===== config.mk =====
export PLATFORM = asap7
export DESIGN_NAME = cve2_sim_timer
export DESIGN_NICKNAME = d
export VERILOG_FILES = /design/src/rtl/cve2_sim_timer_pkg.sv /design/src/rtl/cve2_sim_timer_prescaler.sv /design/src/rtl/cve2_sim_timer.sv
export SDC_FILE = /design/constraint.sdc
export NUM_CORES = 1
export LEC_CHECK = 0
export BUFFER_PORTS_ARGS = -buffer_cell BUFx2_ASAP7_75t_R
export CAP_MARGIN = 10
export CORE_MARGIN = 1.5
export CORE_UTILIZATION = 62
export CORNER = TC
export DETAILED_ROUTE_END_ITERATION = 7
export PLACE_DENSITY_LB_ADDON = 0.15
export SLEW_MARGIN = 15
export SYNTH_ARGS = -nofsm -noshare
export SYNTH_HDL_FRONTEND = slang
export SYNTH_HIERARCHICAL = 1
export SYNTH_MINIMUM_KEEP_SIZE = 0
export SYNTH_SLANG_ARGS = --single-unit

===== constraint.sdc =====
# times in ps, capacitances in fF
create_clock -name clk_i -period 735 [get_ports clk_i]
set_clock_uncertainty 15 [all_clocks]
set_input_delay 0 -clock clk_i [delete_from_list [all_inputs] [get_ports clk_i]]
set_output_delay 0 -clock clk_i [all_outputs]
set_load 2 [all_outputs]

===== src/rtl/cve2_sim_timer_pkg.sv =====
// cve2_sim_timer_pkg: register map, CTRL layout and reset constants for the simulation machine timer.
package cve2_sim_timer_pkg;

   localparam logic [7:0] TimerMtimeLo    = 8'd0;
   localparam logic [7:0] TimerMtimeHi    = 8'd1;
   localparam logic [7:0] TimerMtimecmpLo = 8'd2;
   localparam logic [7:0] TimerMtimecmpHi = 8'd3;
   localparam logic [7:0] TimerCtrl       = 8'd4;
   localparam logic [7:0] TimerPrescale   = 8'd5;

   localparam int unsigned CtrlEnableBit = 0;

   localparam logic [63:0] MtimecmpReset = 64'hFFFF_FFFF_FFFF_FFFF;

   function automatic logic [31:0] be_merge(input logic [31:0] old, input logic [31:0] wdata,
                                            input logic [3:0] be);
      logic [31:0] res;
      for (int i = 0; i < 4; i++) res[8*i +: 8] = be[i] ? wdata[8*i +: 8] : old[8*i +: 8];
      return res;
   endfunction

endpackage


===== src/rtl/cve2_sim_timer_prescaler.sv =====
// cve2_sim_timer_prescaler: divides the clock by (prescale + 1) while enabled, emitting a one-cycle tick.
module cve2_sim_timer_prescaler
   import cve2_sim_timer_pkg::*;
#(
   parameter int unsigned Width = 16
) (
   input  logic             clk_i,
   input  logic             rst_ni,
   input  logic             enable,
   input  logic             clear,
   input  logic [Width-1:0] prescale,
   output logic             tick
);

   logic [Width-1:0] count;

   assign tick = enable && count == prescale;

   always_ff @(posedge clk_i or negedge rst_ni) begin
      if (!rst_ni) count <= '0;
      else if (clear || tick) count <= '0;
      else if (enable) count <= count + 1'b1;
   end

endmodule


===== src/rtl/cve2_sim_timer.sv =====
// cve2_sim_timer: memory-mapped mtime/mtimecmp machine timer for the simulation bus.
// Every request gets a response the next cycle; timer_irq_o is a registered level.
module cve2_sim_timer
   import cve2_sim_timer_pkg::*;
#(
   parameter int unsigned              PrescaleWidth = 16,
   parameter logic [PrescaleWidth-1:0] PrescaleReset = '0,
   parameter logic                     EnableReset   = 1'b1
) (
   input  logic        clk_i,
   input  logic        rst_ni,
   input  logic        dev_req_i,
   input  logic        dev_we_i,
   input  logic [3:0]  dev_be_i,
   input  logic [31:0] dev_addr_i,
   input  logic [31:0] dev_wdata_i,
   output logic        dev_rvalid_o,
   output logic [31:0] dev_rdata_o,
   output logic        dev_err_o,
   output logic        timer_irq_o
);

   logic [7:0]               idx;
   logic                     idx_ok, wr, rd;
   logic                     wr_mtime_lo, wr_mtime_hi, wr_cmp_lo, wr_cmp_hi, wr_ctrl, wr_prescale;
   logic [63:0]              mtime, mtime_d, mtimecmp, mtimecmp_d;
   logic                     enable, enable_d, tick;
   logic [PrescaleWidth-1:0] prescale, prescale_d;
   logic [31:0]              prescale_wr, rdata_d;
   logic                     unused;

   assign idx    = dev_addr_i[9:2];
   assign idx_ok = idx <= TimerPrescale;
   assign wr     = dev_req_i & dev_we_i & idx_ok;
   assign rd     = dev_req_i & ~dev_we_i & idx_ok;

   assign wr_mtime_lo = wr && idx == TimerMtimeLo;
   assign wr_mtime_hi = wr && idx == TimerMtimeHi;
   assign wr_cmp_lo   = wr && idx == TimerMtimecmpLo;
   assign wr_cmp_hi   = wr && idx == TimerMtimecmpHi;
   assign wr_ctrl     = wr && idx == TimerCtrl;
   assign wr_prescale = wr && idx == TimerPrescale;

   cve2_sim_timer_prescaler #(
      .Width(PrescaleWidth)
   ) u_prescaler (
      .clk_i   (clk_i),
      .rst_ni  (rst_ni),
      .enable  (enable),
      .clear   (wr_prescale),
      .prescale(prescale),
      .tick    (tick)
   );

   // A software write to either half of mtime swallows the whole 64-bit increment.
   assign mtime_d = wr_mtime_lo ? {mtime[63:32], be_merge(mtime[31:0], dev_wdata_i, dev_be_i)} :
                    wr_mtime_hi ? {be_merge(mtime[63:32], dev_wdata_i, dev_be_i), mtime[31:0]} :
                    tick        ? mtime + 64'd1 : mtime;

   assign mtimecmp_d = wr_cmp_lo ? {mtimecmp[63:32], be_merge(mtimecmp[31:0], dev_wdata_i, dev_be_i)} :
                       wr_cmp_hi ? {be_merge(mtimecmp[63:32], dev_wdata_i, dev_be_i), mtimecmp[31:0]} :
                       mtimecmp;

   assign enable_d    = wr_ctrl && dev_be_i[CtrlEnableBit/8] ? dev_wdata_i[CtrlEnableBit] : enable;
   assign prescale_wr = be_merge(32'(prescale), dev_wdata_i, dev_be_i);
   assign prescale_d  = wr_prescale ? prescale_wr[PrescaleWidth-1:0] : prescale;
   assign unused      = ^{dev_addr_i[31:10], dev_addr_i[1:0], prescale_wr[31:PrescaleWidth]};

   always_comb begin
      rdata_d = '0;
      case (idx)
         TimerMtimeLo:    rdata_d = mtime[31:0];
         TimerMtimeHi:    rdata_d = mtime[63:32];
         TimerMtimecmpLo: rdata_d = mtimecmp[31:0];
         TimerMtimecmpHi: rdata_d = mtimecmp[63:32];
         TimerCtrl:       rdata_d = 32'(enable) << CtrlEnableBit;
         TimerPrescale:   rdata_d = 32'(prescale);
         default:         rdata_d = '0;
      endcase
   end

   always_ff @(posedge clk_i or negedge rst_ni) begin
      if (!rst_ni) begin
         mtime        <= '0;
         mtimecmp     <= MtimecmpReset;
         enable       <= EnableReset;
         prescale     <= PrescaleReset;
         dev_rvalid_o <= 1'b0;
         dev_rdata_o  <= '0;
         dev_err_o    <= 1'b0;
         timer_irq_o  <= 1'b0;
      end else begin
         mtime        <= mtime_d;
         mtimecmp     <= mtimecmp_d;
         enable       <= enable_d;
         prescale     <= prescale_d;
         dev_rvalid_o <= dev_req_i;
         dev_rdata_o  <= rd ? rdata_d : '0;
         dev_err_o    <= dev_req_i & ~idx_ok;
         timer_irq_o  <= mtime_d >= mtimecmp_d;
      end
   end

endmodule

==> impl_metrics.tcl, run 1 <==
set metrics [dict create \
    relSlewSlack_pct 8.338 \
    hold_viol_final 0 \
    rsz0062_at_grt "no" \
    synthArstFlopShare_pct 100.0 \
    yosys_warnings 33 \
    grt_pass1_wl_mm 9.044 \
    ctsHtreeMaxLevel 4 \
    synth-simple-area-share_pct 25.96 \
    preCtsSetupSlack_ps 54.13 \
    cts_buffers 17 \
    fp.dieW_um 21.79 \
    yosysSeqAreaShare_pct 33.95 \
    cts_buffer_depth 2 \
    grt-ovfl-total 0 \
    setup_ws_ps 37.32 \
    fin_tns_setup_ps 0 \
    synth_comb_area_leader "simple AND/OR/NAND/NOR gates" \
    place.gp.congestion 0.6301 \
    power_density_nw_per_um2 2401 \
    cp_max_fo 9 \
    startpoint_type "flop" \
    min_path_type "input port to async pin" \
    grtUsageTotal_pct 15.02 \
    dr.pass1.iters 5 \
    via_count 18640 \
    numPortBuffers 82 \
    syn_to_final_growth_pct 13.63 \
    critical_path_required_ps 790 \
    drive_gt1_share_pct 36.12 \
    peakVddDrop_mv 1.373 \
    viasPerCell 8.590 \
    drcViolationCount 0 \
    cts_root_buffer "BUFx4" \
    ant_nets 0 \
    postCtsSetupRepairBufs 0 \
    clock_latency_ps 91 \
    leakage_nw 219.3 \
    route.final.wire_length_mm 6.079 \
    die_y_um 21.79 \
    max-cap-violations 0 \
    worstPathArrival_ps 752 \
    mostFrequentLayoutCell "BUFx2" \
    antenna_cells 0 \
    dpl.hpwl_mm 4.296 \
    r2r_slack_ps 37 \
    clkTransAtPathRegs_ps 17 \
    startpoint "prescale[15]" \
    synthAdderAreaFrac_pct 0.8394 \
    ys_types 58 \
    fillers 1791 \
    cts_tree "built" \
    drtIter0Drc 496 \
    path_class "flop to flop" \
    status "finished, final reports clean" \
    synth_xor_xnor_area_share_pct 4.763 \
    core-area_um2 349.1 \
    syn_inst 1617 \
    rr_endpoint "timer_irq_o" \
    worst_pin_slew_ps 293.3 \
    nets 2093 \
    start_util_pct 62.69 \
    cts_resized 0 \
    clock_sinks 196 \
    grt_max_degree 108 \
    ctsHoldBuffers 239 \
    io_pins 107 \
    post-route-min-period_ps 697.7 \
    crit_path_end_kind "flop" \
    routedWlPerCell_um 2.801 \
    reg2reg_from "prescale[15]" \
    synth_area_um2 218.9 \
    grt_pass1_vias 16120 \
    dieArea_um2 474.7 \
    fmaxAchievable_ghz 1.433 \
    ys.flop_type "DFFASRHQNx1" \
    rows 69 \
    slew_violations 0 \
    crit_end "timer_irq_o" \
    most-common-layout-cells "BUFx2 (328), DFFASRHQNx1 (196), TIEHIx1 (196)" \
    ys_ff_latch 196 \
    fin_crit_sh_pct 94.92 \
    synth_compound_area_share_pct 24.62 \
    setup_viol 0 \
    r2r_cells 17 \
    synth_area_per_cell_um2 0.1353 \
]
state kept, by name, indices dropped and copies added, names as in the netlist:
| register | cells |
|---|---|
| u_prescaler/count | 16 |
| timer_irq_o | 1 |
| dev_err_o | 1 |
| dev_rdata_o | 32 |
| dev_rvalid_o | 1 |
| mtime | 64 |
| enable | 1 |
| prescale | 16 |
| mtimecmp | 64 |
cell usage after synthesis, types with 13 or more instances:
library cell	n	area, um^2
OR5x1	37	4.316
AND2x2	24	2.100
OA222x2	32	5.599
BUFx2	98	7.144
OR4x1	59	6.022
NOR2x1	79	6.911
AOI21x1	35	4.082
AO21x1	71	6.211
OR3x1	55	4.811
XNOR2x2	34	5.453
BUFx6f	17	2.479
AO32x1	26	3.033
OA22x2	20	2.916
INVx1	177	7.742
NAND2x1	101	8.835
AND4x1	34	3.470
MAJx2	14	1.837
OR2x2	51	4.461
AND5x1	24	2.799
OA211x2	15	1.750
NOR3x1	26	4.170
AND3x1	45	3.937
OAI21x1	69	8.048
AO221x1	13	1.895
OA21x2	93	9.492
BUFx3	29	2.537
DFFASRHQNx1	196	74.30
XOR2x2	19	3.047
cells by family (layout without fill, tap and decap cells):
kind of cell	after synthesis	after routing
other	2	196
XOR/XNOR	64	64
buffers and inverters	336	557
flip-flops	196	196
adder cells (fa/ha/maj)	14	14
AO/OA/AOI/OAI	434	434
AND/OR/NAND/NOR	571	571
power breakdown:
group          total (mW)  switching [mW]  internal, mW
combinational      0.0960          0.0539        0.0419
sequential          0.254          0.0130         0.241
clock               0.247           0.116         0.131
total               0.597           0.183         0.414
how the worst min path moves through the flow:
stage,startpoint,end,slack [ps]
6_report,rst_ni,u_prescaler/count[8],3
5_1_grt,dev_wdata_i[10],mtimecmp[42],3
4_1_cts,dev_wdata_i[12],mtimecmp[44],0.5
3_5_place_dp,rst_ni,u_prescaler/count[13],-7
3_3_place_gp,rst_ni,u_prescaler/count[13],-8
2_1_floorplan,rst_ni,enable,-42
metrics by stage:
step | instances | util (%) | instance area (um^2) | hold slack [ps] | total power, mW
3_5_place_dp | 1894 | 64.65 | 225.7 | -6.927 | 0.3354
6_report | 2170 | 71.24 | 248.7 | 3.327 | 0.5970
3_3_place_gp | 1894 | 64.65 | 225.7 | -7.715 | 0.3347
2_1_floorplan | 1811 | - | 227.3 | -41.67 | 0.3155
5_1_grt | 2170 | 71.24 | 248.7 | 2.677 | 0.6112
4_1_cts | 2163 | 71.09 | 248.2 | 0.4549 | 0.5936
metal layers:
metal,wire length (um),GRT usage (%)
M5,147,2.739
M2,1888,35.18
M4,1109,5.588
M7,1,0
M3,2917,29.96
M6,15,0
critical path, stage by stage, from the launching register on:
cell and delay [ps]:
DFFASRHQNx1 71, INVx1 19, XNOR2x2 36, OR4x1 38, OR5x1 58, NOR2x1 24, INVx1 24, BUFx3 33
OR5x1 41, OR4x1 46, OR5x1 46, OA211x2 41, XOR2x2 35, AND3x1 29, AND3x4 31, AND4x1 34
AO221x1 28, AO211x2 24
final cells by class:
class	count	area [um^2]	share of cell area, %
multi-input combinational	1083	123.0	49.44
sequential	196	74.30	29.88
timing repair buffer	346	25.79	10.37
tie	196	8.573	3.447
inverter	181	7.975	3.207
clock buffer	24	4.578	1.841
tap	138	4.024	1.618
clock inverter	6	0.4957	0.1993
Note: power is estimated with default switching activity, not from simulation.
==> inputs of run 2 (changes only) <==
--- a/config.mk
+++ b/config.mk
@@ -11,6 +11,7 @@
 export CORE_UTILIZATION = 62
 export CORNER = TC
 export DETAILED_ROUTE_END_ITERATION = 7
+export MAX_ROUTING_LAYER = M5
 export PLACE_DENSITY_LB_ADDON = 0.15
 export SLEW_MARGIN = 15
 export SYNTH_ARGS = -nofsm -noshare
==> run 2 against run 1 <==
Against the previous run:
- global-route usage grew 4.8 points
- register-to-register slack is essentially flat
- worst hold slack lost 0.52 ps
- count of clock-buffer cells in the layout grew 1
- flip-flop and latch count is the same
- cell count shrank 0.14%
- critical path type unchanged
- combinational power is essentially flat
==> impl_metrics.tcl, run 2 (same netlist as run 1, synthesis figures left out) <==
set metrics [dict create \
    ctsHtreeMaxLevel 4 \
    grt_pass1_wl_mm 9.189 \
    slew_violations 0 \
    postCtsSetupRepairBufs 0 \
    power.total_mw 0.5936 \
    cp_common_cell "OR5x1" \
    dp_cells 1894 \
    core-area_um2 349.1 \
    stdcell_area_um2 248.3 \
    fin_crit_sh_pct 94.94 \
    numPortBuffers 82 \
    via_count 18680 \
    mostFrequentLayoutCell "BUFx2" \
    cts_buffers 17 \
    relSlewSlack_pct 27.54 \
    cts_tree "built" \
    start_util_pct 62.69 \
    grt_use_m3_pct 30.98 \
    dpl.hpwl_mm 4.316 \
    cp_max_fo 9 \
    min_path_type "input port to flop" \
    critical_path_required_ps 791 \
    largest_registers "mtime (64), mtimecmp (64), dev_rdata_o (32)" \
    most-common-layout-cells "BUFx2 (326), DFFASRHQNx1 (196), TIEHIx1 (196)" \
    grt_max_degree 108 \
    path_cells "INVx1 > XNOR2x2 > OR4x1 > OR5x1 > NOR2x1 > INVx1 > BUFx3 > OR5x1 > OR4x1 > OR5x1 > OA211x2 > XOR2x2 > AND3x1 > AND3x4 > AND4x1 > AO221x1 > AO211x2" \
    status "finished, final reports clean" \
    nets 2089 \
    fillers 1843 \
    crit_path_end_kind "flop" \
    drcViolationCount 0 \
    place.gp.congestion 0.7016 \
    io_pins 107 \
    wl_m2_mm 1.955 \
    drive_gt1_share_pct 36.03 \
    routedWlPerCell_um 2.834 \
    stdcell_count 2167 \
    cts_buffer_depth 2 \
    leakage_nw 218.8 \
    ant_nets 0 \
    syn_to_final_growth_pct 13.47 \
    clock_latency_ps 92 \
    post_dp_cell_area_um2 225.7 \
    grtUsagem2_pct 35.83 \
    grt-ovfl-total 0 \
    rows 69 \
    seqCellArea_um2 74.30 \
    clock_sinks 196 \
    fmaxAchievable_ghz 1.433 \
    fp.dieW_um 21.79 \
    dr.pass1.iters 4 \
    fin_tns_setup_ps 0 \
    cts_root_buffer "BUFx4" \
    multi_input_area_um2 123.0 \
    antenna_cells 0 \
    drtIter0Drc 568 \
    setup_ws_ps 37.20 \
    die_y_um 21.79 \
    viasPerCell 8.620 \
    grt_pass1_vias 16210 \
    setup_viol 0 \
    clkTransAtPathRegs_ps 20 \
    m3RoutedLength_mm 2.998 \
    critPathMaxStageDelay_ps 69 \
    worstPathArrival_ps 753 \
    worst_pin_slew_ps 231.9 \
    hold_viol_final 0 \
    post-route-min-period_ps 697.8 \
    critical-path-slowest-cell "DFFASRHQNx1" \
    power_density_nw_per_um2 2390 \
    busiest_layer "M2" \
    fin_worst_hold_slack_ps 2.810 \
    max-cap-violations 0 \
    rsz0062_at_grt "no" \
    dieArea_um2 474.7 \
    m4_usage_pct 4.934 \
    path_class "flop to flop" \
    dr_wl_m4_mm 1.062 \
    peakVddDrop_mv 1.213 \
    route.final.wire_length_mm 6.142 \
    startpoint_type "flop" \
    preCtsSetupSlack_ps 53.92 \
    grtUsageTotal_pct 19.84 \
    final_util_pct 71.14 \
]
-- run 2: cell types whose count changed in the layout (fill, tap and decap cells not counted) --
cell / change
BUFx10: -2
BUFx2: -2
BUFx8: +1
INVx3: -2
INVx4: +2
-- run 2: critical path: cells and delay by family (launching register included) --
family,cells,cell delay [ps]
xor gates and xnor gates,2,72
buffers and inverters,3,73
AOI/OAI and AO/OA,3,94
DFF,1,69
and+or+nand+nor,9,349
-- run 2: timing repair --
action	CTS	global route
resized for setup	0	0
hold buffers	242	0
endpoints found under the hold margin	310	0
endpoints found under the setup margin	0	0
-- run 2: per-layer routing --
layer  part of all wire [%]  vias to the layer above
M6                        0                        0
M7                        0                        -
M1                        -                     6379
M4                       17                      171
M2                       32                    10120
M5                      2.1                        0
M3                       49                     2006
-- run 2: final cells by class --
class / instances / share of cell area, %
Multi-Input combinational cell: 1083 / 49.51
Clock inverter: 6 / 0.2114
Sequential cell: 196 / 29.92
Tap cell: 138 / 1.620
Clock buffer: 25 / 1.808
Timing Repair Buffer: 342 / 10.27
Inverter: 181 / 3.211
Tie cell: 196 / 3.452
-- run 2: where the power goes --
group / switching, mW / total (mW) / internal [mW] / leakage, nW
logic: 0.0540 / 0.0958 / 0.0416 / 177
registers: 0.0129 / 0.254 / 0.241 / 35.1
clock network: 0.117 / 0.244 / 0.127 / 7.11
-- run 2: path summary, 6_finish.rpt --
path | startpoint | end | slack [ps] | depth (start not counted)
worst max-delay path | prescale[15] | timer_irq_o | 37 | 17
worst min-delay path | dev_we_i | dev_rdata_o[0] | 3 | 5
worst max register to register | prescale[15] | timer_irq_o | 37 | 17
worst min register to register | prescale[13] | dev_rdata_o[13] | 55 | 2
max in group asynchronous | rst_ni | mtimecmp[56] | 446 | 7
min in group asynchronous | rst_ni | u_prescaler/count[13] | 6 | 6
==> inputs of run 3 (changes only) <==
--- a/config.mk
+++ b/config.mk
@@ -13,6 +13,7 @@
 export DETAILED_ROUTE_END_ITERATION = 7
 export MAX_ROUTING_LAYER = M5
 export PLACE_DENSITY_LB_ADDON = 0.15
+export RECOVER_POWER = 100
 export SLEW_MARGIN = 15
 export SYNTH_ARGS = -nofsm -noshare
 export SYNTH_HDL_FRONTEND = slang
==> run 3 against run 2 <==
Against the previous run:
- the run now ends with capacitance limit, slew limit unresolved
- register-to-register slack got worse by 7 ps
- clock power about the same
- combinational power about the same
- sequential power about the same
- cell area decreased by 0.12%
- highest routed layer unchanged
==> impl_metrics.tcl, run 3 (same netlist as run 1, synthesis figures left out) <==
set metrics [dict create \
    cp_max_fo 9 \
    violations "capacitance limit, slew limit" \
    power.total_mw 0.5936 \
    path_depth 17 \
    critical-path-slowest-cell "DFFASRHQNx1" \
    startpoint_type "flop" \
    ctsHtreeMaxLevel 4 \
    dieArea_um2 474.7 \
    mostFrequentLayoutCell "BUFx2" \
    relSlewSlack_pct -67.17 \
    slew_violations 108 \
    fin_worst_hold_slack_ps 4.084 \
    fin_crit_sh_pct 95.93 \
    cts_tree "built" \
    peakVddDrop_mv 1.214 \
    fin_tns_setup_ps 0 \
    critical_path_buf_inv_count 3 \
    worstPathArrival_ps 761 \
    dpl.hpwl_mm 4.316 \
    fillers 1848 \
    pwr-share-seq_pct 42.8 \
    grt-ovfl-total 0 \
    fp.dieW_um 21.79 \
    largest_registers "mtime (64), mtimecmp (64), dev_rdata_o (32)" \
    via_count 18630 \
    p_comb_share_pct 16.1 \
    drtIter0Drc 588 \
    grt_pass1_wl_mm 9.189 \
    critPathMaxStageDelay_ps 69 \
    cts_buffer_depth 2 \
    power_density_nw_per_um2 2393 \
    status "complete, but fails checks" \
    clock_sinks 196 \
    postCtsSetupRepairBufs 0 \
    clkTransAtPathRegs_ps 18 \
    path_cells "INVx1 > XNOR2x2 > OR4x1 > OR5x1 > NOR2x1 > INVx1 > BUFx2 > OR5x1 > OR4x1 > OR5x1 > OA211x2 > XOR2x2 > AND3x1 > AND3x4 > AND4x1 > AO221x1 > AO211x2" \
    hold_viol_final 0 \
    max-cap-violations 1 \
    setup_viol 0 \
    leakage_nw 218.0 \
    ant_nets 0 \
    crit_path_end_kind "flop" \
    core-area_um2 349.1 \
    place.gp.congestion 0.7016 \
    die_y_um 21.79 \
    critical_path_required_ps 791 \
    dr.pass1.iters 6 \
    grt_max_degree 108 \
    antenna_cells 0 \
    viasPerCell 8.598 \
    grt_pass1_vias 16210 \
    nets 2089 \
    routedWlPerCell_um 2.834 \
    clock_latency_ps 92 \
    worst_pin_slew_ps 535.0 \
    numPortBuffers 82 \
    r2r_cells 17 \
    syn_to_final_growth_pct 13.33 \
    cp_common_cell "OR5x1" \
    fmaxAchievable_ghz 1.418 \
    rows 69 \
    min_path_cells 5 \
    p_sw_share_pct 31.00 \
    cts_root_buffer "BUFx4" \
    pwr-share-clk_pct 41.1 \
    setup_ws_ps 29.88 \
    rsz0062_at_grt "no" \
    grtUsageTotal_pct 19.84 \
    cts_buffers 17 \
    preCtsSetupSlack_ps 53.92 \
    switchingPower_mw 0.1840 \
    io_pins 107 \
    cts_resized 0 \
    post-route-min-period_ps 705.1 \
    start_util_pct 62.69 \
    min_path_type "input port to flop" \
    path_delay_family "simple AND/OR/NAND/NOR gates" \
    power.internal_mw 0.4093 \
    r2r_slack_ps 30 \
    drcViolationCount 0 \
    drive_gt1_share_pct 35.88 \
    most-common-layout-cells "BUFx2 (334), DFFASRHQNx1 (196), TIEHIx1 (196)" \
    path_class "flop to flop" \
    route.final.wire_length_mm 6.141 \
]
## run 3: changes by cell type in the layout (fill, tap and decap cells not counted)
cell / delta
BUFx4: +1
INVx1: +2
NAND2x1: +1
BUFx3: -7
NAND2x2: -1
BUFx6f: -2
INVx2: -2
BUFx2: +8
## run 3: worst reg2reg max path: stages (launching register included)
cell         delay (ps)
DFFASRHQNx1          69
INVx1                19
XNOR2x2              37
OR4x1                39
OR5x1                58
NOR2x1               23
INVx1                22
BUFx2                38
OR5x1                46
OR4x1                46
OR5x1                46
OA211x2              42
XOR2x2               36
AND3x1               30
AND3x4               32
AND4x1               35
AO221x1              28
AO211x2              24
## run 3: worst paths after layout
path	startpoint	endpoint
worst min-delay path	dev_we_i	dev_rdata_o[1]
worst max-delay path	prescale[15]	timer_irq_o
max in group asynchronous	rst_ni	mtimecmp[56]
worst min register to register	prescale[13]	dev_rdata_o[13]
worst max register to register	prescale[15]	timer_irq_o
min in group asynchronous	rst_ni	u_prescaler/count[13]
## run 3: metal layers
metal  GRT usage [%]  vias up  routed length [um]
M5             2.605        0                 122
M4             4.934      158                1059
M7                 -        -                   0
M3             30.98     2014                3002
M2             35.83    10080                1957
M1                 -     6379                   -
M6                 -        0                   0
## run 3: stage by stage
step	instance area [um^2]	cells	utilization, %
global route	248.0	2167	71.05
detailed placement	225.7	1894	64.65
global placement	225.7	1894	64.65
CTS	248.3	2167	71.14
finish	248.0	2167	71.05
floorplan	227.3	1811	-
## run 3: cell type report
class	instances	area, um^2	area share, %
tie	196	8.573	3.456
inverter	181	7.946	3.204
clock buffer	25	4.491	1.810
sequential	196	74.30	29.96
multi-input combinational	1083	122.9	49.55
timing repair buffer	342	25.28	10.19
clock inverter	6	0.5249	0.2116
tap	138	4.024	1.622
## run 3: timing repair
action,in CTS,in global routing
endpoints found under the hold margin,310,0
setup endpoints to repair,0,0
hold buffers,242,0
## run 3: power by group through the flow
stage	sequential (mW)	combinational (mW)	clock, mW
2_1_floorplan	0.254	0.0618	0
3_3_place_gp	0.260	0.0749	0
3_5_place_dp	0.260	0.0756	0
4_1_cts	0.254	0.0935	0.243
5_1_grt	0.254	0.0993	0.252
6_report	0.254	0.0955	0.244
